## config.mk

```make
export PLATFORM = ihp-sg13g2
export DESIGN_NAME = guess_engine_flat
export DESIGN_NICKNAME = d
export VERILOG_FILES = /design/src/rtl/guess_if.sv /design/src/rtl/guess_engine.sv /design/src/flat_wrapper.sv
export SDC_FILE = /design/constraint.sdc
export NUM_CORES = 1
export LEC_CHECK = 0
export ABC_AREA = 1
export BUFFER_PORTS_ARGS = -buffer_cell sg13g2_buf_4
export CAP_MARGIN = 20
export CORE_MARGIN = 18
export CORE_UTILIZATION = 35
export CTS_CLUSTER_DIAMETER = 60
export DETAILED_ROUTE_END_ITERATION = 10
export HOLD_SLACK_MARGIN = 0.15
export PLACE_DENSITY = 0.55
export SLEW_MARGIN = 15
export SYNTH_ARGS = -nofsm -noshare
export SYNTH_HDL_FRONTEND = slang
export SYNTH_SLANG_ARGS = --single-unit
```

## constraint.sdc

```tcl
create_clock -name clock -period 1.6 [get_ports clock]
set_input_delay 0 -clock clock [delete_from_list [all_inputs] [get_ports clock]]
set_output_delay 0 -clock clock [all_outputs]
set_load 0.02 [all_outputs]
```

## src/rtl/guess_if.sv

```systemverilog
// Command and status bundle between a host and the guess_engine game core.
interface guess_if #(
  parameter int NUM_DIGITS = 4,
  parameter int DIGIT_W    = 4
);
  logic                          start;
  logic                          digit_valid;
  logic [DIGIT_W-1:0]            digit_in;
  logic                          check;
  logic [NUM_DIGITS*DIGIT_W-1:0] guess_bus;
  logic [3:0]                    entry_count;
  logic [NUM_DIGITS*DIGIT_W-1:0] secret_bus;
  logic [3:0]                    a_count;
  logic [3:0]                    b_count;
  logic                          result_valid;
  logic [7:0]                    tries;
  logic                          in_error;
  logic                          win;
  logic                          lose;
  logic                          busy;

  modport master (
    output start, digit_valid, digit_in, check,
    input  guess_bus, entry_count, secret_bus, a_count, b_count,
           result_valid, tries, in_error, win, lose, busy
  );

  modport slave (
    input  start, digit_valid, digit_in, check,
    output guess_bus, entry_count, secret_bus, a_count, b_count,
           result_valid, tries, in_error, win, lose, busy
  );
endinterface

```

## src/rtl/guess_engine.sv

```systemverilog
// Bulls-and-cows style guessing game: LFSR-generated secret of distinct digits,
// digit entry with error flagging, and a one-digit-per-cycle scorer.
module guess_engine #(
  parameter int NUM_DIGITS = 4,
  parameter int BASE       = 10,
  parameter int DIGIT_W    = 4,
  parameter int MAX_TRIES  = 8
) (
  input  logic   clock,
  input  logic   rst,
  guess_if.slave gi
);
  localparam int BUS_W = NUM_DIGITS * DIGIT_W;

  localparam logic [2:0] IDLE   = 3'd0;
  localparam logic [2:0] GEN    = 3'd1;
  localparam logic [2:0] ENTRY  = 3'd2;
  localparam logic [2:0] CMP    = 3'd3;
  localparam logic [2:0] RESULT = 3'd4;
  localparam logic [2:0] WIN    = 3'd5;
  localparam logic [2:0] LOSE   = 3'd6;

  localparam logic [15:0] SEED      = 16'hACE1;
  localparam logic [3:0]  FULL      = 4'(NUM_DIGITS);
  localparam logic [3:0]  LAST_IDX  = 4'(NUM_DIGITS - 1);
  localparam logic [7:0]  TRY_LIMIT = 8'(MAX_TRIES);

  logic [2:0]         state;
  logic [15:0]        lfsr;
  logic [BUS_W-1:0]   secret;
  logic [BUS_W-1:0]   guess;
  logic [3:0]         entry_cnt;
  logic [3:0]         gen_cnt;
  logic [3:0]         cmp_idx;
  logic [3:0]         a_acc;
  logic [3:0]         b_acc;
  logic               dup_acc;
  logic [3:0]         a_cnt;
  logic [3:0]         b_cnt;
  logic [7:0]         tries_cnt;
  logic               res_vld;
  logic               err;
  logic               won;
  logic               lost;

  logic [DIGIT_W-1:0] cand;
  logic               cand_ok;
  logic [DIGIT_W-1:0] g_dig;
  logic               hit_a;
  logic               hit_b;
  logic               hit_dup;

  function automatic logic [DIGIT_W-1:0] digit_at(input logic [BUS_W-1:0] bus,
                                                  input logic [3:0]       idx);
    return bus[int'(idx)*DIGIT_W +: DIGIT_W];
  endfunction

  function automatic logic is_legal(input logic [DIGIT_W-1:0] d);
    return int'(d) < BASE;
  endfunction

  function automatic logic [BUS_W-1:0] shift_in(input logic [BUS_W-1:0]   bus,
                                                input logic [DIGIT_W-1:0] d);
    return {bus[BUS_W-DIGIT_W-1:0], d};
  endfunction

  // Accepted secret digits always sit in the low gen_cnt slots, so only those
  // take part in the distinctness test.
  always_comb begin
    cand    = lfsr[DIGIT_W-1:0];
    cand_ok = is_legal(cand);
    for (int i = 0; i < NUM_DIGITS; i++) begin
      if (i < int'(gen_cnt) && digit_at(secret, 4'(i)) == cand)
        cand_ok = 1'b0;
    end
  end

  always_comb begin
    g_dig   = digit_at(guess, cmp_idx);
    hit_a   = (g_dig == digit_at(secret, cmp_idx));
    hit_b   = 1'b0;
    hit_dup = 1'b0;
    for (int j = 0; j < NUM_DIGITS; j++) begin
      if (4'(j) != cmp_idx && digit_at(secret, 4'(j)) == g_dig)
        hit_b = 1'b1;
      if (4'(j) < cmp_idx && digit_at(guess, 4'(j)) == g_dig)
        hit_dup = 1'b1;
    end
  end

  always_ff @(posedge clock or negedge rst) begin
    if (!rst)
      lfsr <= SEED;
    else
      lfsr <= {lfsr[14:0], lfsr[15] ^ lfsr[13] ^ lfsr[12] ^ lfsr[10]};
  end

  always_ff @(posedge clock or negedge rst) begin
    if (!rst) begin
      state     <= IDLE;
      secret    <= '0;
      guess     <= '0;
      entry_cnt <= '0;
      gen_cnt   <= '0;
      cmp_idx   <= '0;
      a_acc     <= '0;
      b_acc     <= '0;
      dup_acc   <= 1'b0;
      a_cnt     <= '0;
      b_cnt     <= '0;
      tries_cnt <= '0;
      res_vld   <= 1'b0;
      err       <= 1'b0;
      won       <= 1'b0;
      lost      <= 1'b0;
    end else begin
      res_vld <= 1'b0;
      if (gi.start) begin
        state     <= GEN;
        secret    <= '0;
        gen_cnt   <= '0;
        guess     <= '0;
        entry_cnt <= '0;
        tries_cnt <= '0;
        a_cnt     <= '0;
        b_cnt     <= '0;
        err       <= 1'b0;
        won       <= 1'b0;
        lost      <= 1'b0;
      end else begin
        case (state)
          GEN: begin
            if (cand_ok) begin
              secret  <= shift_in(secret, cand);
              gen_cnt <= gen_cnt + 4'd1;
              if (gen_cnt == LAST_IDX)
                state <= ENTRY;
            end
          end
          ENTRY: begin
            if (gi.check) begin
              if (entry_cnt == FULL) begin
                state   <= CMP;
                cmp_idx <= '0;
                a_acc   <= '0;
                b_acc   <= '0;
                dup_acc <= 1'b0;
              end else begin
                err <= 1'b1;
              end
            end else if (gi.digit_valid) begin
              if (is_legal(gi.digit_in)) begin
                guess <= shift_in(guess, gi.digit_in);
                if (entry_cnt != FULL)
                  entry_cnt <= entry_cnt + 4'd1;
                err <= 1'b0;
              end else begin
                err <= 1'b1;
              end
            end
          end
          CMP: begin
            a_acc   <= a_acc + {3'b000, hit_a};
            b_acc   <= b_acc + {3'b000, hit_b};
            dup_acc <= dup_acc | hit_dup;
            cmp_idx <= cmp_idx + 4'd1;
            // A repeated guess digit is rejected without scoring; the guess
            // is discarded so the player re-enters it from scratch.
            if (cmp_idx == LAST_IDX) begin
              if (dup_acc | hit_dup) begin
                state     <= ENTRY;
                err       <= 1'b1;
                guess     <= '0;
                entry_cnt <= '0;
              end else begin
                state <= RESULT;
              end
            end
          end
          RESULT: begin
            res_vld   <= 1'b1;
            a_cnt     <= a_acc;
            b_cnt     <= b_acc;
            tries_cnt <= tries_cnt + 8'd1;
            if (a_acc == FULL) begin
              state <= WIN;
              won   <= 1'b1;
            end else if (tries_cnt + 8'd1 == TRY_LIMIT) begin
              state <= LOSE;
              lost  <= 1'b1;
            end else begin
              state     <= ENTRY;
              guess     <= '0;
              entry_cnt <= '0;
            end
          end
          default: ;
        endcase
      end
    end
  end

  assign gi.guess_bus    = guess;
  assign gi.entry_count  = entry_cnt;
  assign gi.secret_bus   = secret;
  assign gi.a_count      = a_cnt;
  assign gi.b_count      = b_cnt;
  assign gi.result_valid = res_vld;
  assign gi.tries        = tries_cnt;
  assign gi.in_error     = err;
  assign gi.win          = won;
  assign gi.lose         = lost;
  assign gi.busy         = (state == GEN) || (state == CMP) || (state == RESULT);
endmodule

```

## src/flat_wrapper.sv

```systemverilog
// flat-port wrapper written by rule: the top's interface ports become plain ports
module guess_engine_flat 
#(
  parameter int NUM_DIGITS = 4,
  parameter int BASE       = 10,
  parameter int DIGIT_W    = 4,
  parameter int MAX_TRIES  = 8
)
  (clock, rst, gi_start, gi_digit_valid, gi_digit_in, gi_check, gi_guess_bus, gi_entry_count, gi_secret_bus, gi_a_count, gi_b_count, gi_result_valid, gi_tries, gi_in_error, gi_win, gi_lose, gi_busy);
  guess_if #(.NUM_DIGITS(NUM_DIGITS), .DIGIT_W(DIGIT_W)) gi_i ();
  input  logic clock;
  input  logic rst;
  input wire logic [$bits(gi_i.start)-1:0] gi_start;
  input wire logic [$bits(gi_i.digit_valid)-1:0] gi_digit_valid;
  input wire logic [$bits(gi_i.digit_in)-1:0] gi_digit_in;
  input wire logic [$bits(gi_i.check)-1:0] gi_check;
  output wire logic [$bits(gi_i.guess_bus)-1:0] gi_guess_bus;
  output wire logic [$bits(gi_i.entry_count)-1:0] gi_entry_count;
  output wire logic [$bits(gi_i.secret_bus)-1:0] gi_secret_bus;
  output wire logic [$bits(gi_i.a_count)-1:0] gi_a_count;
  output wire logic [$bits(gi_i.b_count)-1:0] gi_b_count;
  output wire logic [$bits(gi_i.result_valid)-1:0] gi_result_valid;
  output wire logic [$bits(gi_i.tries)-1:0] gi_tries;
  output wire logic [$bits(gi_i.in_error)-1:0] gi_in_error;
  output wire logic [$bits(gi_i.win)-1:0] gi_win;
  output wire logic [$bits(gi_i.lose)-1:0] gi_lose;
  output wire logic [$bits(gi_i.busy)-1:0] gi_busy;
  assign gi_i.start = gi_start;
  assign gi_i.digit_valid = gi_digit_valid;
  assign gi_i.digit_in = gi_digit_in;
  assign gi_i.check = gi_check;
  assign gi_guess_bus = gi_i.guess_bus;
  assign gi_entry_count = gi_i.entry_count;
  assign gi_secret_bus = gi_i.secret_bus;
  assign gi_a_count = gi_i.a_count;
  assign gi_b_count = gi_i.b_count;
  assign gi_result_valid = gi_i.result_valid;
  assign gi_tries = gi_i.tries;
  assign gi_in_error = gi_i.in_error;
  assign gi_win = gi_i.win;
  assign gi_lose = gi_i.lose;
  assign gi_busy = gi_i.busy;
  guess_engine #(.NUM_DIGITS(NUM_DIGITS), .BASE(BASE), .DIGIT_W(DIGIT_W), .MAX_TRIES(MAX_TRIES)) u_core (.clock(clock), .rst(rst), .gi(gi_i));
endmodule
```

## ihp-sg13g2_excerpts/config.mk

```make
# Excerpt of ihp-sg13g2/config.mk
# The design's config.mk overrides what is set with ?=.
export DONT_USE_CELLS += \
sg13g2_lgcp_1 \
sg13g2_sighold \
sg13g2_slgcp_1 \
sg13g2_dfrbp_2
export MIN_ROUTING_LAYER    ?= Metal2
export MAX_ROUTING_LAYER    ?= Metal5
```

## ihp-sg13g2_excerpts/tech.lef

```lef
# Excerpt of ihp-sg13g2/lef/sg13g2_tech.lef
LAYER Metal2
  TYPE ROUTING ;
  DIRECTION VERTICAL ;
  PITCH 0.48 ;
  WIDTH 0.20 ;
END Metal2
LAYER Metal3
  TYPE ROUTING ;
  DIRECTION HORIZONTAL ;
  PITCH 0.42 ;
  WIDTH 0.20 ;
END Metal3
LAYER Metal4
  TYPE ROUTING ;
  DIRECTION VERTICAL ;
  PITCH 0.48 ;
  WIDTH 0.20 ;
END Metal4
LAYER Metal5
  TYPE ROUTING ;
  DIRECTION HORIZONTAL ;
  PITCH 0.42 ;
  WIDTH 0.20 ;
END Metal5
# Excerpt of ihp-sg13g2/lef/sg13g2_stdcell.lef
SITE CoreSite
  CLASS CORE ;
  SIZE 0.48 BY 3.78 ;
END CoreSite
```

## ihp-sg13g2_excerpts/setRC.tcl

```tcl
# Excerpt of ihp-sg13g2/setRC.tcl
# kohm/um and pF/um, for estimates until the routed wires are extracted.
set_layer_rc -layer Metal2 -resistance 2.53519E-03 -capacitance 1.69121E-04
set_layer_rc -layer Metal3 -resistance 1.54329E-03 -capacitance 1.82832E-04
set_layer_rc -layer Metal4 -resistance 6.31424E-04 -capacitance 1.66454E-04
set_layer_rc -layer Metal5 -resistance 6.84051E-04 -capacitance 8.57431E-05
set_wire_rc -signal -resistance 2.07259E-03 -capacitance 1.73072E-04
set_wire_rc -clock -resistance 2.48603E-03 -capacitance 1.44812E-04
```

## ihp-sg13g2_excerpts/cells.lib

```liberty
/* Excerpt of the cell library that the flow read, with its values unchanged. It holds, for a
   selection of cell families, the type with the most instances after synthesis of the first run.
   Some cells of the worst setup path after synthesis of the first run are included. Some of that
   path's arcs have their delay table, with only the index points near the path's slews and loads.
   Where several tables fit an arc's edges, the slowest sets its delay; tables that set no delay on
   this path are left out. Everything else is left out. */
/* ihp-sg13g2/lib/sg13g2_stdcell_typ_1p20V_25C.lib */
library (sg13g2_stdcell_typ_1p20V_25C) {
  delay_model : table_lookup;
  capacitive_load_unit (1,pf);
  leakage_power_unit : "1pW";
  time_unit : "1ns";
  voltage_unit : "1V";
  input_threshold_pct_fall : 50;
  input_threshold_pct_rise : 50;
  nom_temperature : 25;
  nom_voltage : 1.2;
  output_threshold_pct_fall : 50;
  output_threshold_pct_rise : 50;
  slew_lower_threshold_pct_fall : 20;
  slew_lower_threshold_pct_rise : 20;
  slew_upper_threshold_pct_fall : 80;
  slew_upper_threshold_pct_rise : 80;
  operating_conditions (sg13g2_stdcell_typ_1p20V_25C) {
    process : 1;
    temperature : 25;
    voltage : 1.2;
  }
  lu_table_template (TIMING_DELAY_7x7ds1) {
    variable_1 : input_net_transition;
    variable_2 : total_output_net_capacitance;
  }
  cell (sg13g2_buf_8) {
    area : 23.5872;
    pin (X) {
      direction : "output";
      function : "A";
      max_capacitance : 2.4;
      timing () {
        related_pin : "A";
        timing_sense : positive_unate;
        timing_type : combinational;
        cell_rise (TIMING_DELAY_7x7ds1) {
          index_1 ("0.0186, 0.0966");
          index_2 ("0.001, 0.1872");
          values ( \
            "0.0558704, 0.128711", \
            "0.0936785, 0.167695" \
          );
        }
      }
    }
    pin (A) {
      direction : "input";
      capacitance : 0.00856578;
      rise_capacitance : 0.00870885;
      fall_capacitance : 0.00842272;
    }
  }
  cell (sg13g2_dfrbpq_1) {
    area : 48.9888;
    cell_leakage_power : 510.516;
    pin (Q) {
      direction : "output";
      function : "IQ";
      max_capacitance : 0.3;
      timing () {
        related_pin : "CLK";
        timing_sense : non_unate;
        timing_type : rising_edge;
        cell_fall (TIMING_DELAY_7x7ds1) {
          index_1 ("0.0186, 0.0966");
          index_2 ("0.001, 0.0234, 0.039");
          values ( \
            "0.154285, 0.209118, 0.243731", \
            "0.191894, 0.246853, 0.281603" \
          );
        }
      }
    }
    pin (CLK) {
      direction : "input";
      capacitance : 0.00276968;
      rise_capacitance : 0.00296935;
      fall_capacitance : 0.00253673;
    }
    pin (D) {
      direction : "input";
      capacitance : 0.00141962;
      rise_capacitance : 0.00140953;
      fall_capacitance : 0.00142972;
    }
    pin (RESET_B) {
      direction : "input";
      capacitance : 0.00508666;
      rise_capacitance : 0.00509659;
      fall_capacitance : 0.00507838;
    }
    ff (IQ,IQN) {
      clear : "RESET_B'";
      clocked_on : "CLK";
      next_state : "D";
    }
  }
  cell (sg13g2_inv_1) {
    area : 5.4432;
    cell_leakage_power : 63.0032;
    pin (Y) {
      direction : "output";
      function : "!(A)";
      max_capacitance : 0.3;
    }
    pin (A) {
      direction : "input";
      capacitance : 0.00286745;
      rise_capacitance : 0.0029192;
      fall_capacitance : 0.00281571;
    }
  }
  cell (sg13g2_nand2_1) {
    area : 7.2576;
    cell_leakage_power : 81.2456;
    pin (Y) {
      direction : "output";
      function : "!(A*B)";
      max_capacitance : 0.3;
    }
    pin (A) {
      direction : "input";
      capacitance : 0.00288593;
      rise_capacitance : 0.00292764;
      fall_capacitance : 0.00284422;
    }
    pin (B) {
      direction : "input";
      capacitance : 0.00297812;
      rise_capacitance : 0.00309603;
      fall_capacitance : 0.0028602;
    }
  }
  cell (sg13g2_nand2_2) {
    area : 10.8864;
    pin (Y) {
      direction : "output";
      function : "!(A*B)";
      max_capacitance : 0.6;
      timing () {
        related_pin : "A";
        timing_sense : negative_unate;
        timing_type : combinational;
        cell_rise (TIMING_DELAY_7x7ds1) {
          index_1 ("0.0186, 0.0966");
          index_2 ("0.001, 0.0468");
          values ( \
            "0.0204448, 0.0866931", \
            "0.0389719, 0.129352" \
          );
        }
      }
    }
    pin (A) {
      direction : "input";
      capacitance : 0.00559162;
      rise_capacitance : 0.00568422;
      fall_capacitance : 0.00549903;
    }
    pin (B) {
      direction : "input";
      capacitance : 0.00571313;
      rise_capacitance : 0.00595231;
      fall_capacitance : 0.00547395;
    }
  }
  cell (sg13g2_nor2_1) {
    area : 7.2576;
    pin (Y) {
      direction : "output";
      function : "!(A+B)";
      max_capacitance : 0.3;
      timing () {
        related_pin : "B";
        timing_sense : negative_unate;
        timing_type : combinational;
        cell_rise (TIMING_DELAY_7x7ds1) {
          index_1 ("0.0186, 0.0966");
          index_2 ("0.001, 0.0234");
          values ( \
            "0.0354437, 0.167884", \
            "0.0583183, 0.203188" \
          );
        }
      }
    }
    pin (A) {
      direction : "input";
      capacitance : 0.00304068;
      rise_capacitance : 0.00301218;
      fall_capacitance : 0.00306918;
    }
    pin (B) {
      direction : "input";
      capacitance : 0.00291906;
      rise_capacitance : 0.00299277;
      fall_capacitance : 0.00284534;
    }
  }
  cell (sg13g2_o21ai_1) {
    area : 9.072;
    pin (Y) {
      direction : "output";
      function : "!((A1+A2)*B1)";
      max_capacitance : 0.3;
      timing () {
        related_pin : "A1";
        timing_sense : negative_unate;
        timing_type : combinational;
        cell_rise (TIMING_DELAY_7x7ds1) {
          index_1 ("0.0186, 0.0966");
          index_2 ("0.001, 0.0234");
          values ( \
            "0.0668415, 0.223627", \
            "0.0953483, 0.256032" \
          );
        }
      }
    }
    pin (A1) {
      direction : "input";
      capacitance : 0.00337155;
      rise_capacitance : 0.00346418;
      fall_capacitance : 0.00327892;
    }
    pin (A2) {
      direction : "input";
      capacitance : 0.0033406;
      rise_capacitance : 0.00352754;
      fall_capacitance : 0.00315366;
    }
    pin (B1) {
      direction : "input";
      capacitance : 0.00320963;
      rise_capacitance : 0.00329962;
      fall_capacitance : 0.00311964;
    }
  }
  cell (sg13g2_xnor2_1) {
    area : 14.5152;
    pin (Y) {
      direction : "output";
      function : "!(A^B)";
      max_capacitance : 0.3;
      timing () {
        related_pin : "B";
        timing_sense : positive_unate;
        timing_type : combinational;
        when : "A";
        cell_fall (TIMING_DELAY_7x7ds1) {
          index_1 ("0.0186, 0.0966");
          index_2 ("0.001, 0.0234");
          values ( \
            "0.0719399, 0.16319", \
            "0.103958, 0.197621" \
          );
        }
      }
    }
    pin (A) {
      direction : "input";
      capacitance : 0.00562179;
      rise_capacitance : 0.00565498;
      fall_capacitance : 0.0055886;
    }
    pin (B) {
      direction : "input";
      capacitance : 0.00508831;
      rise_capacitance : 0.00510961;
      fall_capacitance : 0.00506701;
    }
  }
}
```

== Cells and area after synthesis of the first run, for the excerpt's cell types ==
Cells by type
  nand2_1: count 137, area 994.3 sq um
  dfrbpq_1: count 92, area 4507.0 sq um
  inv_1: count 82, area 446.3 sq um
  o21ai_1: count 64, area 580.6 sq um
  nor2_1: count 56, area 406.4 sq um
  xnor2_1: count 35, area 508.0 sq um
  nand2_2: count 17, area 185.1 sq um
  buf_8: count 8, area 188.7 sq um
  types not in the excerpt (24): count 164, area 1661.8 sq um
  total: count 655, area 9478.2 sq um

== Worst setup path after synthesis of the first run, arc by arc ==
OpenSTA, ideal clock, no wires.
Launch
  path type: register to register
  launch clock arrival: 0.0000 ns
Arcs
  dfrbpq_1: arc CLK to Q, edge in and out rise to fall, input transition 0.0000 ns, load capacitance 0.0168 pF, arc delay 0.1839 ns, output arrival 0.1839 ns
  buf_16: arc A to X, edge in and out fall to fall, input transition 0.0597 ns, load capacitance 0.0475 pF, arc delay 0.0910 ns, output arrival 0.2749 ns
  nor2_1: arc B to Y, edge in and out fall to rise, input transition 0.0261 ns, load capacitance 0.0087 pF, arc delay 0.0836 ns, output arrival 0.3585 ns
  buf_8: arc A to X, edge in and out rise to rise, input transition 0.0904 ns, load capacitance 0.0309 pF, arc delay 0.1025 ns, output arrival 0.4610 ns
  nand2_1: arc A to Y, edge in and out rise to fall, input transition 0.0319 ns, load capacitance 0.0028 pF, arc delay 0.0420 ns, output arrival 0.5031 ns
  nand3_1: arc A to Y, edge in and out fall to rise, input transition 0.0443 ns, load capacitance 0.0093 pF, arc delay 0.0595 ns, output arrival 0.5625 ns
  nand3_1: arc B to Y, edge in and out rise to fall, input transition 0.0613 ns, load capacitance 0.0084 pF, arc delay 0.1139 ns, output arrival 0.6765 ns
  buf_8: arc A to X, edge in and out fall to fall, input transition 0.0977 ns, load capacitance 0.0371 pF, arc delay 0.1135 ns, output arrival 0.7900 ns
  xnor2_1: arc B to Y, edge in and out fall to fall, input transition 0.0318 ns, load capacitance 0.0061 pF, arc delay 0.0983 ns, output arrival 0.8883 ns
  nor2_1: arc A to Y, edge in and out fall to rise, input transition 0.0690 ns, load capacitance 0.0031 pF, arc delay 0.0702 ns, output arrival 0.9585 ns
  nand2b_1: arc B to Y, edge in and out rise to fall, input transition 0.0514 ns, load capacitance 0.0055 pF, arc delay 0.0677 ns, output arrival 1.0262 ns
  nand2_2: arc A to Y, edge in and out fall to rise, input transition 0.0492 ns, load capacitance 0.0092 pF, arc delay 0.0412 ns, output arrival 1.0674 ns
  nor3_2: arc A to Y, edge in and out rise to fall, input transition 0.0351 ns, load capacitance 0.0083 pF, arc delay 0.0420 ns, output arrival 1.1094 ns
  nor2_2: arc B to Y, edge in and out fall to rise, input transition 0.0338 ns, load capacitance 0.0092 pF, arc delay 0.0610 ns, output arrival 1.1704 ns
  nand2_2: arc A to Y, edge in and out rise to fall, input transition 0.0616 ns, load capacitance 0.0338 pF, arc delay 0.1195 ns, output arrival 1.2899 ns
  buf_8: arc A to X, edge in and out fall to fall, input transition 0.1137 ns, load capacitance 0.0417 pF, arc delay 0.1203 ns, output arrival 1.4103 ns
  o21ai_1: arc A1 to Y, edge in and out fall to rise, input transition 0.0342 ns, load capacitance 0.0014 pF, arc delay 0.0754 ns, output arrival 1.4857 ns
End of the path
  data arrival time: 1.4857 ns
  data required time: 1.4727 ns
  slack: -0.0130 ns

==> impl_metrics.py, run 1 <==
metrics = {
    "grt": {
        "grt_pass1_vias": 4943,
        "antenna_found_initial": 0,
        "grt_overflow": 0,
        "grt_pass1_wl_um": 32000,
        "grt_max_degree": 17,
        "grt_use_total": 0.0694,
    },
    "detailed_routing": {
        "vias": 4819,
        "wl_metal2_um": 10800,
        "drt-pass1-iter-count": 4,
        "drc_errors": 0,
        "vias_per_cell": 5.55,
        "top_layer": "Metal4",
        "wl_per_cell_um": 23.5,
        "postRouteAntennaNets": 0,
        "wl_metal3_um": 9210,
        "routed-wl-metal4_um": 383,
        "route.final.wire_length_um": 20400,
        "drt_iter0_markers": 274,
    },
    "synthesis": {
        "seq_area_frac_synth": 0.476,
        "synth_most_common_cell": "nand2_1",
        "synth_largest_area_cell": "dfrbpq_1",
        "yosysWarnings": 1,
        "synth_fp_nets": 664,
        "netlist_area_mm2": 0.00948,
        "synth_top_area_frac": 0.476,
        "yosys-top-cells-count": "nand2_1, dfrbpq_1, inv_1",
        "synth_area_leaders": "dfrbpq_1, nand2_1, o21ai_1",
        "synth_cells": 655,
        "avgSynthCellArea_um2": 14.5,
        "ys.flop_type": "dfrbpq_1",
        "ys_types": 32,
        "synth-seq-cells": 92,
    },
    "timing": {
        "worst_slack_ps": -139,
        "fin_crit_sh": 1.09,
        "worst_slew_pin_slew_ps": 235,
        "rsz0062_at_grt": "true",
        "final-setup-viol-count": 25,
        "drv_fanout": 1,
        "fmax_mhz": 575,
        "slew_viol_final": 0,
        "fin_crit_ps": 1740,
        "relSlewSlack": 0.906,
        "finClkSkew_ps": 13.3,
        "hold_viol": 0,
        "hold_slack_ps": 195,
    },
    "clock_network": {
        "clk_latency_ps": 310,
        "root_buffer": "buf_8",
        "cts_tree": "done",
        "htreeDepth": 4,
        "clk_path_buf_depth": 2,
        "cts_buffers": 17,
        "clock_sinks": 92,
        "path_clk_slew_ps": 30,
    },
    "final_layout": {
        "layoutNonFillerInstCount": 869,
        "n_antenna_cell": 0,
        "fill_cells": 1619,
        "seq_area_mm2": 0.00451,
        "num-nets-final": 876,
        "multi_input_area_mm2": 0.00429,
        "area_delta_synth_final_pct": 31.2,
        "fin_util": 0.466,
        "drive_above_1_share": 0.208,
    },
    "floorplan": {
        "die_area_mm2": 0.0402,
        "start_util": 0.355,
        "coreArea_mm2": 0.0267,
        "row_count": 43,
        "die_w_um": 201,
        "die_h_um": 201,
        "ioPinCount": 66,
        "taps": 0,
    },
    "pwr": {
        "p_per_area_mw_per_mm2": 829,
        "ir_drop_uv": 24600,
        "leakagePower_nw": 970,
    },
    "worst_setup_path": {
        "required_ps": 1790,
        "cp-end-kind": "flip-flop",
        "worst_path_max_delay_cell": "dfrbpq_2",
        "cp_max_fo": 5,
        "worstSetupPathType": "flip-flop to flip-flop",
        "worstSetupStartpointType": "flip-flop",
        "slowest_delay_ps": 230,
        "path_common_cell": "nand2_2",
        "crit_arrival_ps": 1930,
        "path_cells": "inv_8, nor2_2, buf_1, nand3_1, nand2_2, nand2_2, buf_2, buf_8, xnor2_1, nand2_1, nor3_1, nor2_1, nand2_2, nand4_1, buf_1, nand2_1, nor2_1",
        "rrSetupSlack_ps": -140,
    },
    "status": {
        "status": "finished with violations",
        "violations": "max-fanout violations, negative setup slack",
    },
    "placement": {
        "io_buffers": 65,
        "place_inst": 820,
        "dp_hpwl_um": 16000,
        "finalWeightedCongestion": 0.515,
    },
    "flow_run": {
        "max_cap_viol_count": 0,
    },
    "min_path": {
        "min_path_type": "flip-flop to flip-flop",
    },
}
final timing paths:
| kind | end | cells past startpoint | from |
|---|---|---|---|
| worst max register to register | u_core.b_acc[2]$_DFFE_PN0P_ | 17 | u_core.cmp_idx[0]$_DFFE_PN0P_ |
| min in group asynchronous | u_core.gi.entry_count[2]$_DFFE_PN0P_ | 2 | rst |
| worst min register to register | u_core.lfsr[9]$_DFF_PN0_ | 0 | u_core.lfsr[8]$_DFF_PN0_ |
| worst min-delay path | u_core.lfsr[9]$_DFF_PN0_ | 0 | u_core.lfsr[8]$_DFF_PN0_ |
| max in group asynchronous | u_core.gi.secret_bus[8]$_DFFE_PN0P_ | 4 | rst |
| worst max-delay path | u_core.b_acc[2]$_DFFE_PN0P_ | 17 | u_core.cmp_idx[0]$_DFFE_PN0P_ |
cell type report:
type	instances	share of cell area
Clock inverter	4	0.00175
Sequential cell	92	0.363
Inverter	88	0.0409
Multi-Input combinational cell	453	0.345
Clock buffer	17	0.0603
Timing Repair Buffer	215	0.189
registers in the layout, summed over array words and instances (netlist names):
name and flops:
u_core.gi.guess_bus 16, u_core.gi.secret_bus 16, u_core.lfsr 16, u_core.gi.tries 8, u_core.a_acc 4, u_core.b_acc 4
u_core.cmp_idx 4, u_core.gen_cnt 4, u_core.gi.a_count 4, u_core.gi.b_count 4, u_core.gi.entry_count 4, u_core.state 3
u_core.dup_acc 1, u_core.gi.in_error 1, u_core.gi.lose 1, u_core.gi.result_valid 1, u_core.gi.win 1
cell usage in the layout (no fill, tap or decap), types with 6 or more instances in the layout:
cell           count
inv_1             86
o21ai_1           64
buf_1            113
dfrbpq_1          90
buf_2             13
nor2_1            47
nand4_1            6
buf_8              9
buf_4             71
nor2_2            16
nor3_2             9
nand2b_1           8
xor2_1            10
buf_16            17
nand2_1          122
dlygate4sd3_1      9
nand2_2           32
nand3_1           37
xnor2_1           35
nor3_1            20
a21oi_1           20
worst max-delay path, delay by kind of cell, from the launching register on:
kind / cells / cell delay (ps)
buf+inv: 5 / 440
xor+xnor: 1 / 70
flops: 1 / 230
simple gates: 11 / 900
metal layers:
layer,vias to the layer above,track usage
Metal3,79,0.115
Metal2,2151,0.168
Metal4,0,0
Metal1,2589,-
Metal5,-,0
what timing repair did:
item,4_1_cts,5_1_grt
hold endpoints to repair,34,0
setup buffers,19,13
hold buffers,9,0
endpoints found under the setup margin,37,48
gates resized for setup,23,33
pin swaps,15,22
metrics by stage:
step	setup WS, ps	instance area, um2	power, mW	TNS (ps)
4_1_cts	-41.6	12200	9.97	-334
6_report	-139	12400	10.3	-2430
5_1_grt	-252	12400	10.9	-5460
3_5_place_dp	-243	11000	7.35	-4670
2_1_floorplan	15.2	9480	6.19	0
3_3_place_gp	-242	11000	7.33	-4430
cell families (layout without fill, tap and decap cells):
family,Yosys count,after routing,synth area share
AOI/OAI and AO/OA,96,96,0.0947
xor gates and xnor gates,45,45,0.0689
buffers and inverters,110,324,0.0894
DFF,92,92,0.476
and+or+nand+nor,312,312,0.271
power breakdown:
part	switching (mW)	internal (mW)
clock network	0.702	1.50
registers	0.193	3.60
logic	2.37	1.93
total	3.27	7.03
No activity file was read; power rests on OpenSTA's default activity.
==> run 2, diff against run 1 <==
--- a/config.mk
+++ b/config.mk
@@ -10,6 +10,7 @@
 export CAP_MARGIN = 20
 export CORE_MARGIN = 18
 export CORE_UTILIZATION = 35
+export CTS_BUF_LIST = sg13g2_buf_8
 export CTS_CLUSTER_DIAMETER = 60
 export DETAILED_ROUTE_END_ITERATION = 10
 export HOLD_SLACK_MARGIN = 0.15
==> impl_metrics.py, run 2 (same netlist as run 1, synthesis figures left out) <==
metrics = {
    "floorplan": {
        "die_w_um": 201,
        "coreArea_mm2": 0.0267,
        "start_util": 0.355,
        "row_count": 43,
        "taps": 0,
        "die_area_mm2": 0.0402,
        "die_h_um": 201,
        "ioPinCount": 66,
    },
    "timing": {
        "worst_slew_pin_slew_ps": 241,
        "finClkSkew_ps": 6.62,
        "fin_crit_ps": 1720,
        "fmax_mhz": 582,
        "relSlewSlack": 0.904,
        "tns_ps": -1990,
        "final-setup-viol-count": 23,
        "fin_crit_sh": 1.07,
        "rsz0062_at_grt": "true",
        "drv_fanout": 1,
        "slew_viol_final": 0,
        "hold_viol": 0,
        "worst_slack_ps": -118,
    },
    "pwr": {
        "leakagePower_nw": 984,
        "seqPwrFrac": 0.410,
        "pwr-share-clk": 0.148,
        "p_per_area_mw_per_mm2": 771,
        "ir_drop_uv": 18500,
        "p_int_mw": 6.18,
        "comb_power_share": 0.442,
        "switching_power_mw": 3.05,
        "swShare": 0.330,
    },
    "worst_setup_path": {
        "reg2reg_to": "u_core.gi.guess_bus[15]$_DFFE_PN0P_",
        "worstSetupStartpointType": "flip-flop",
        "rr_worst_depth": 18,
        "required_ps": 1700,
        "r2r-start": "u_core.cmp_idx[0]$_DFFE_PN0P_",
        "cp_max_fo": 8,
        "cp-end-kind": "flip-flop",
        "crit_arrival_ps": 1820,
        "worstSetupPathType": "flip-flop to flip-flop",
        "rrSetupSlack_ps": -120,
    },
    "grt": {
        "grt_pass1_wl_um": 31800,
        "grt_use_total": 0.0687,
        "grt_pass1_vias": 4920,
        "antenna_found_initial": 0,
        "grt_max_degree": 17,
        "grt_overflow": 0,
    },
    "clock_network": {
        "htreeDepth": 4,
        "clock_sinks": 92,
        "cts_buffers": 17,
        "clk_latency_ps": 240,
        "clk_path_buf_depth": 2,
        "root_buffer": "buf_8",
        "cts_tree": "done",
        "path_clk_slew_ps": 40,
    },
    "min_path": {
        "hold_path_end": "u_core.lfsr[7]$_DFF_PN1_",
        "whs_path_depth": 0,
        "hold_start": "u_core.lfsr[6]$_DFF_PN1_",
        "min_path_type": "flip-flop to flip-flop",
    },
    "final_layout": {
        "fin_area_mm2": 0.0120,
        "drive_above_1_share": 0.197,
        "layout_common_cells": "nand2_1, buf_1, dfrbpq_1, inv_1, buf_4",
        "n_antenna_cell": 0,
        "fill_cells": 1666,
        "final_common_cell": "nand2_1",
        "num-nets-final": 873,
        "fin_util": 0.449,
        "area_delta_synth_final_pct": 26.3,
    },
    "status": {
        "violations": "max-fanout violations, negative setup slack",
        "status": "finished with violations",
    },
    "detailed_routing": {
        "postRouteAntennaNets": 0,
        "drc_errors": 0,
        "vias_per_cell": 5.52,
        "vias": 4780,
        "route.final.wire_length_um": 20100,
        "drt_iter0_markers": 244,
        "wl_per_cell_um": 23.2,
        "drt-pass1-iter-count": 4,
    },
    "placement": {
        "finalWeightedCongestion": 0.515,
        "io_buffers": 65,
        "place_area_mm2": 0.0110,
        "dp_hpwl_um": 16000,
        "dp_slack_ps": -243,
    },
    "flow_run": {
        "max_cap_viol_count": 0,
    },
}
run 2: changes by cell type in the layout (fill, tap and decap cells not counted), sizes merged:
cell | before | now
buf | 223 | 221
dlygate4sd3 | 9 | 8
run 2: routing by layer:
layer	track usage	vias to the layer above	share of wire	routed length (um)
Metal3	0.113	44	0.46	9180
Metal2	0.167	2149	0.53	10700
Metal5	0	-	0.00055	11
Metal4	0	2	0.013	258
Metal1	-	2585	-	-
run 2: how the worst max path moves through the flow:
stage | from | end | slack [ps] | depth (start not counted)
floorplan | u_core.cmp_idx[0]$_DFFE_PN0P_ | u_core.gi.guess_bus[0]$_DFFE_PN0P_ | 20 | 16
global placement | u_core.cmp_idx[0]$_DFFE_PN0P_ | u_core.b_acc[2]$_DFFE_PN0P_ | -240 | 13
detailed placement | u_core.cmp_idx[0]$_DFFE_PN0P_ | u_core.b_acc[2]$_DFFE_PN0P_ | -240 | 13
CTS | u_core.cmp_idx[0]$_DFFE_PN0P_ | u_core.b_acc[2]$_DFFE_PN0P_ | -50 | 15
global route | u_core.cmp_idx[0]$_DFFE_PN0P_ | u_core.gi.guess_bus[15]$_DFFE_PN0P_ | -250 | 18
finish | u_core.cmp_idx[0]$_DFFE_PN0P_ | u_core.gi.guess_bus[15]$_DFFE_PN0P_ | -120 | 18
run 2: worst max-delay path, cell delays in order, from the launching register on:
cell and delay [ps]:
dfrbpq_2 230, inv_8 30, nor2_2 110, buf_1 100
nand3_1 80, nand2_2 60, buf_8 80, nand3_1 100
nand2_2 60, nor2_2 40, nand3_1 50, nand3_1 120
nor3_2 130, nor2_2 60, nand2_2 50, buf_8 100
buf_4 100, nand2_2 40, o21ai_1 40
run 2: final cells by class:
class	count	area (um2)	share of cell area
multi-input combinational	453	4250	0.355
inverter	88	508	0.0424
sequential	92	4510	0.377
clock inverter	4	21.8	0.00182
timing repair buffer	212	2280	0.190
clock buffer	17	401	0.0335
run 2: metrics by stage:
| stage | power, mW | cells | hold slack, ps |
|---|---|---|---|
| 2_1_floorplan | 6.19 | 655 | 97.0 |
| 3_3_place_gp | 7.33 | 820 | 177 |
| 3_5_place_dp | 7.35 | 820 | 179 |
| 4_1_cts | 9.04 | 862 | 197 |
| 5_1_grt | 9.79 | 866 | 198 |
| 6_report | 9.23 | 866 | 194 |
run 2: what timing repair did:
item                                    4_1_cts  5_1_grt
setup buffers                                16       13
hold buffers                                  8        0
hold endpoints to repair                     19        0
pin swaps                                    15       26
endpoints found under the setup margin       37       49
resized for setup                            22       22
run 2: power groups by stage:
stage / combinational, mW / clock (mW) / sequential [mW]
finish: 4.08 / 1.36 / 3.79
global route: 4.50 / 1.47 / 3.82
CTS: 3.86 / 1.39 / 3.79
detailed placement: 3.54 / 0 / 3.81
global placement: 3.52 / 0 / 3.81
floorplan: 2.29 / 0 / 3.90
==> run 3, diff against run 2 <==
--- a/config.mk
+++ b/config.mk
@@ -9,12 +9,12 @@
 export BUFFER_PORTS_ARGS = -buffer_cell sg13g2_buf_4
 export CAP_MARGIN = 20
 export CORE_MARGIN = 18
-export CORE_UTILIZATION = 35
+export CORE_UTILIZATION = 54
 export CTS_BUF_LIST = sg13g2_buf_8
 export CTS_CLUSTER_DIAMETER = 60
 export DETAILED_ROUTE_END_ITERATION = 10
 export HOLD_SLACK_MARGIN = 0.15
-export PLACE_DENSITY = 0.55
+export PLACE_DENSITY = 0.79
 export SLEW_MARGIN = 15
 export SYNTH_ARGS = -nofsm -noshare
 export SYNTH_HDL_FRONTEND = slang
==> impl_metrics.py, run 3 (same netlist as run 1, synthesis figures left out) <==
metrics = {
    "placement": {
        "dp_slack_ps": -213,
        "place_area_mm2": 0.0110,
        "finalWeightedCongestion": 0.497,
        "dp_hpwl_um": 15000,
        "io_buffers": 65,
    },
    "worst_setup_path": {
        "cp-end-kind": "flip-flop",
        "critPathBufInv": 6,
        "required_ps": 1710,
        "cp_max_fo": 4,
        "slowest_delay_ps": 230,
        "worstSetupPathType": "flip-flop to flip-flop",
        "critPathTopFamily": "simple AND/OR/NAND/NOR gates",
        "worst_path_max_delay_cell": "dfrbpq_2",
        "crit_arrival_ps": 1930,
        "worstSetupStartpointType": "flip-flop",
        "path_cells": "nor2_2, buf_2, nand2_2, nand3_1, nand3_1, buf_2, buf_1, xnor2_1, nor2_2, nand2b_1, nand2_2, nor3_2, buf_1, buf_1, nor3_1, buf_2, nand3_1, nand2_1",
    },
    "grt": {
        "grt_max_degree": 17,
        "grt_pass1_vias": 4991,
        "grt_pass1_wl_um": 31600,
        "antenna_found_initial": 0,
        "grt_use_total": 0.0954,
        "grt_overflow": 0,
    },
    "timing": {
        "relSlewSlack": 0.867,
        "worst_slew_pin_slew_ps": 333,
        "hold_viol": 0,
        "drv_fanout": 1,
        "rsz0062_at_grt": "true",
        "hold_slack_ps": 196,
        "finClkSkew_ps": 6.84,
        "fin_crit_ps": 1820,
        "fmax_mhz": 548,
        "slew_viol_final": 0,
        "worst_slack_ps": -224,
        "final-setup-viol-count": 32,
        "fin_crit_sh": 1.14,
    },
    "final_layout": {
        "fill_cells": 741,
        "area_delta_synth_final_pct": 29.8,
        "num-nets-final": 897,
        "n_antenna_cell": 0,
        "layout_common_cells": "nand2_1, buf_1, dfrbpq_1, inv_1, buf_4",
        "drive_above_1_share": 0.215,
        "fin_area_mm2": 0.0123,
    },
    "clock_network": {
        "cts_buffers": 17,
        "path_clk_slew_ps": 30,
        "clk_latency_ps": 230,
        "clk_path_buf_depth": 2,
        "htreeDepth": 4,
        "cts_tree": "done",
        "root_buffer": "buf_8",
        "clock_sinks": 92,
    },
    "detailed_routing": {
        "route.final.wire_length_um": 20200,
        "drt_iter0_markers": 345,
        "drc_errors": 0,
        "postRouteAntennaNets": 0,
        "vias": 5178,
        "wl_metal3_um": 8170,
        "vias_per_cell": 5.82,
        "routed-wl-metal4_um": 1070,
        "wl_metal2_um": 11000,
        "drt-pass1-iter-count": 4,
        "wl_per_cell_um": 22.7,
    },
    "pwr": {
        "ir_drop_uv": 22800,
        "pwr-share-clk": 0.139,
        "swShare": 0.333,
        "leakagePower_nw": 390,
        "switching_power_mw": 3.22,
        "p_per_area_mw_per_mm2": 786,
        "comb_power_share": 0.465,
        "power_mw": 9.67,
        "seqPwrFrac": 0.396,
        "p_int_mw": 6.45,
    },
    "min_path": {
        "min_path_type": "flip-flop to flip-flop",
    },
    "floorplan": {
        "die_w_um": 168,
        "ioPinCount": 66,
        "row_count": 34,
        "die_area_mm2": 0.0284,
        "coreArea_mm2": 0.0170,
        "start_util": 0.559,
        "taps": 0,
        "die_h_um": 168,
    },
    "flow_run": {
        "max_cap_viol_count": 0,
    },
    "status": {
        "violations": "max-fanout violations, negative setup slack",
        "status": "finished with violations",
    },
}
## run 3: cell types whose count changed in the layout (fill, tap and decap cells not counted), moves of 3 or more
cell | previous run | this run
buf_2 | 13 | 23
buf_1 | 114 | 121
buf_8 | 23 | 28
dlygate4sd3_1 | 8 | 13
buf_4 | 70 | 67
nor3_1 | 23 | 20
nor3_2 | 6 | 9
## run 3: layout make-up
type,instances,area (um2),share of cell area
clock buffer,17,401,0.0326
multi-input combinational,453,4280,0.348
sequential,92,4510,0.367
timing repair buffer,236,2580,0.209
inverter,88,512,0.0416
clock inverter,4,21.8,0.00177
## run 3: routing by layer
layer	global-route usage	up-vias	part of all wire
Metal5	0	-	0.0012
Metal4	0.00225	6	0.053
Metal3	0.140	197	0.40
Metal2	0.253	2344	0.54
Metal1	-	2631	-
## run 3: timing repair
action | in CTS | in global routing
hold buffers | 13 | 0
setup buffers | 17 | 31
pin swaps | 25 | 28
resized for setup | 27 | 42
setup endpoints to repair | 30 | 51
hold endpoints to repair | 25 | 0
## run 3: power by group through the flow
stage,registers (mW),logic (mW),clock network (mW)
CTS,3.81,3.89,1.38
finish,3.82,4.50,1.35
global placement,3.81,3.43,0
detailed placement,3.83,3.51,0
floorplan,3.90,2.29,0
global route,3.85,4.89,1.45
## run 3: worst register-to-register path, delay by kind of cell (launching register included)
kind	cells	stage delay, ps
xor+xnor	1	120
buf+inv	6	570
flops	1	230
simple gates	11	780
## run 3: per-stage QoR
stage	TNS (ps)	cells	utilization
finish	-4910	890	0.725
global route	-8460	890	0.725
CTS	-788	870	0.704
detailed placement	-4010	820	0.651
global placement	-2370	820	0.651
floorplan	0	655	-
## run 3: path summary, 6_finish.rpt
| check | cells after the start | end | slack [ps] | start |
|---|---|---|---|---|
| max reg2reg | 18 | u_core.gi.entry_count[2]$_DFFE_PN0P_ | -220 | u_core.cmp_idx[0]$_DFFE_PN0P_ |
| min reg2reg | 0 | u_core.lfsr[9]$_DFF_PN0_ | 200 | u_core.lfsr[8]$_DFF_PN0_ |
| max | 18 | u_core.gi.entry_count[2]$_DFFE_PN0P_ | -220 | u_core.cmp_idx[0]$_DFFE_PN0P_ |
| min | 0 | u_core.lfsr[9]$_DFF_PN0_ | 200 | u_core.lfsr[8]$_DFF_PN0_ |
| min in group asynchronous | 2 | u_core.gi.entry_count[0]$_DFFE_PN0P_ | 360 | rst |
| max in group asynchronous | 5 | u_core.gi.win$_DFFE_PN0P_ | 670 | rst |
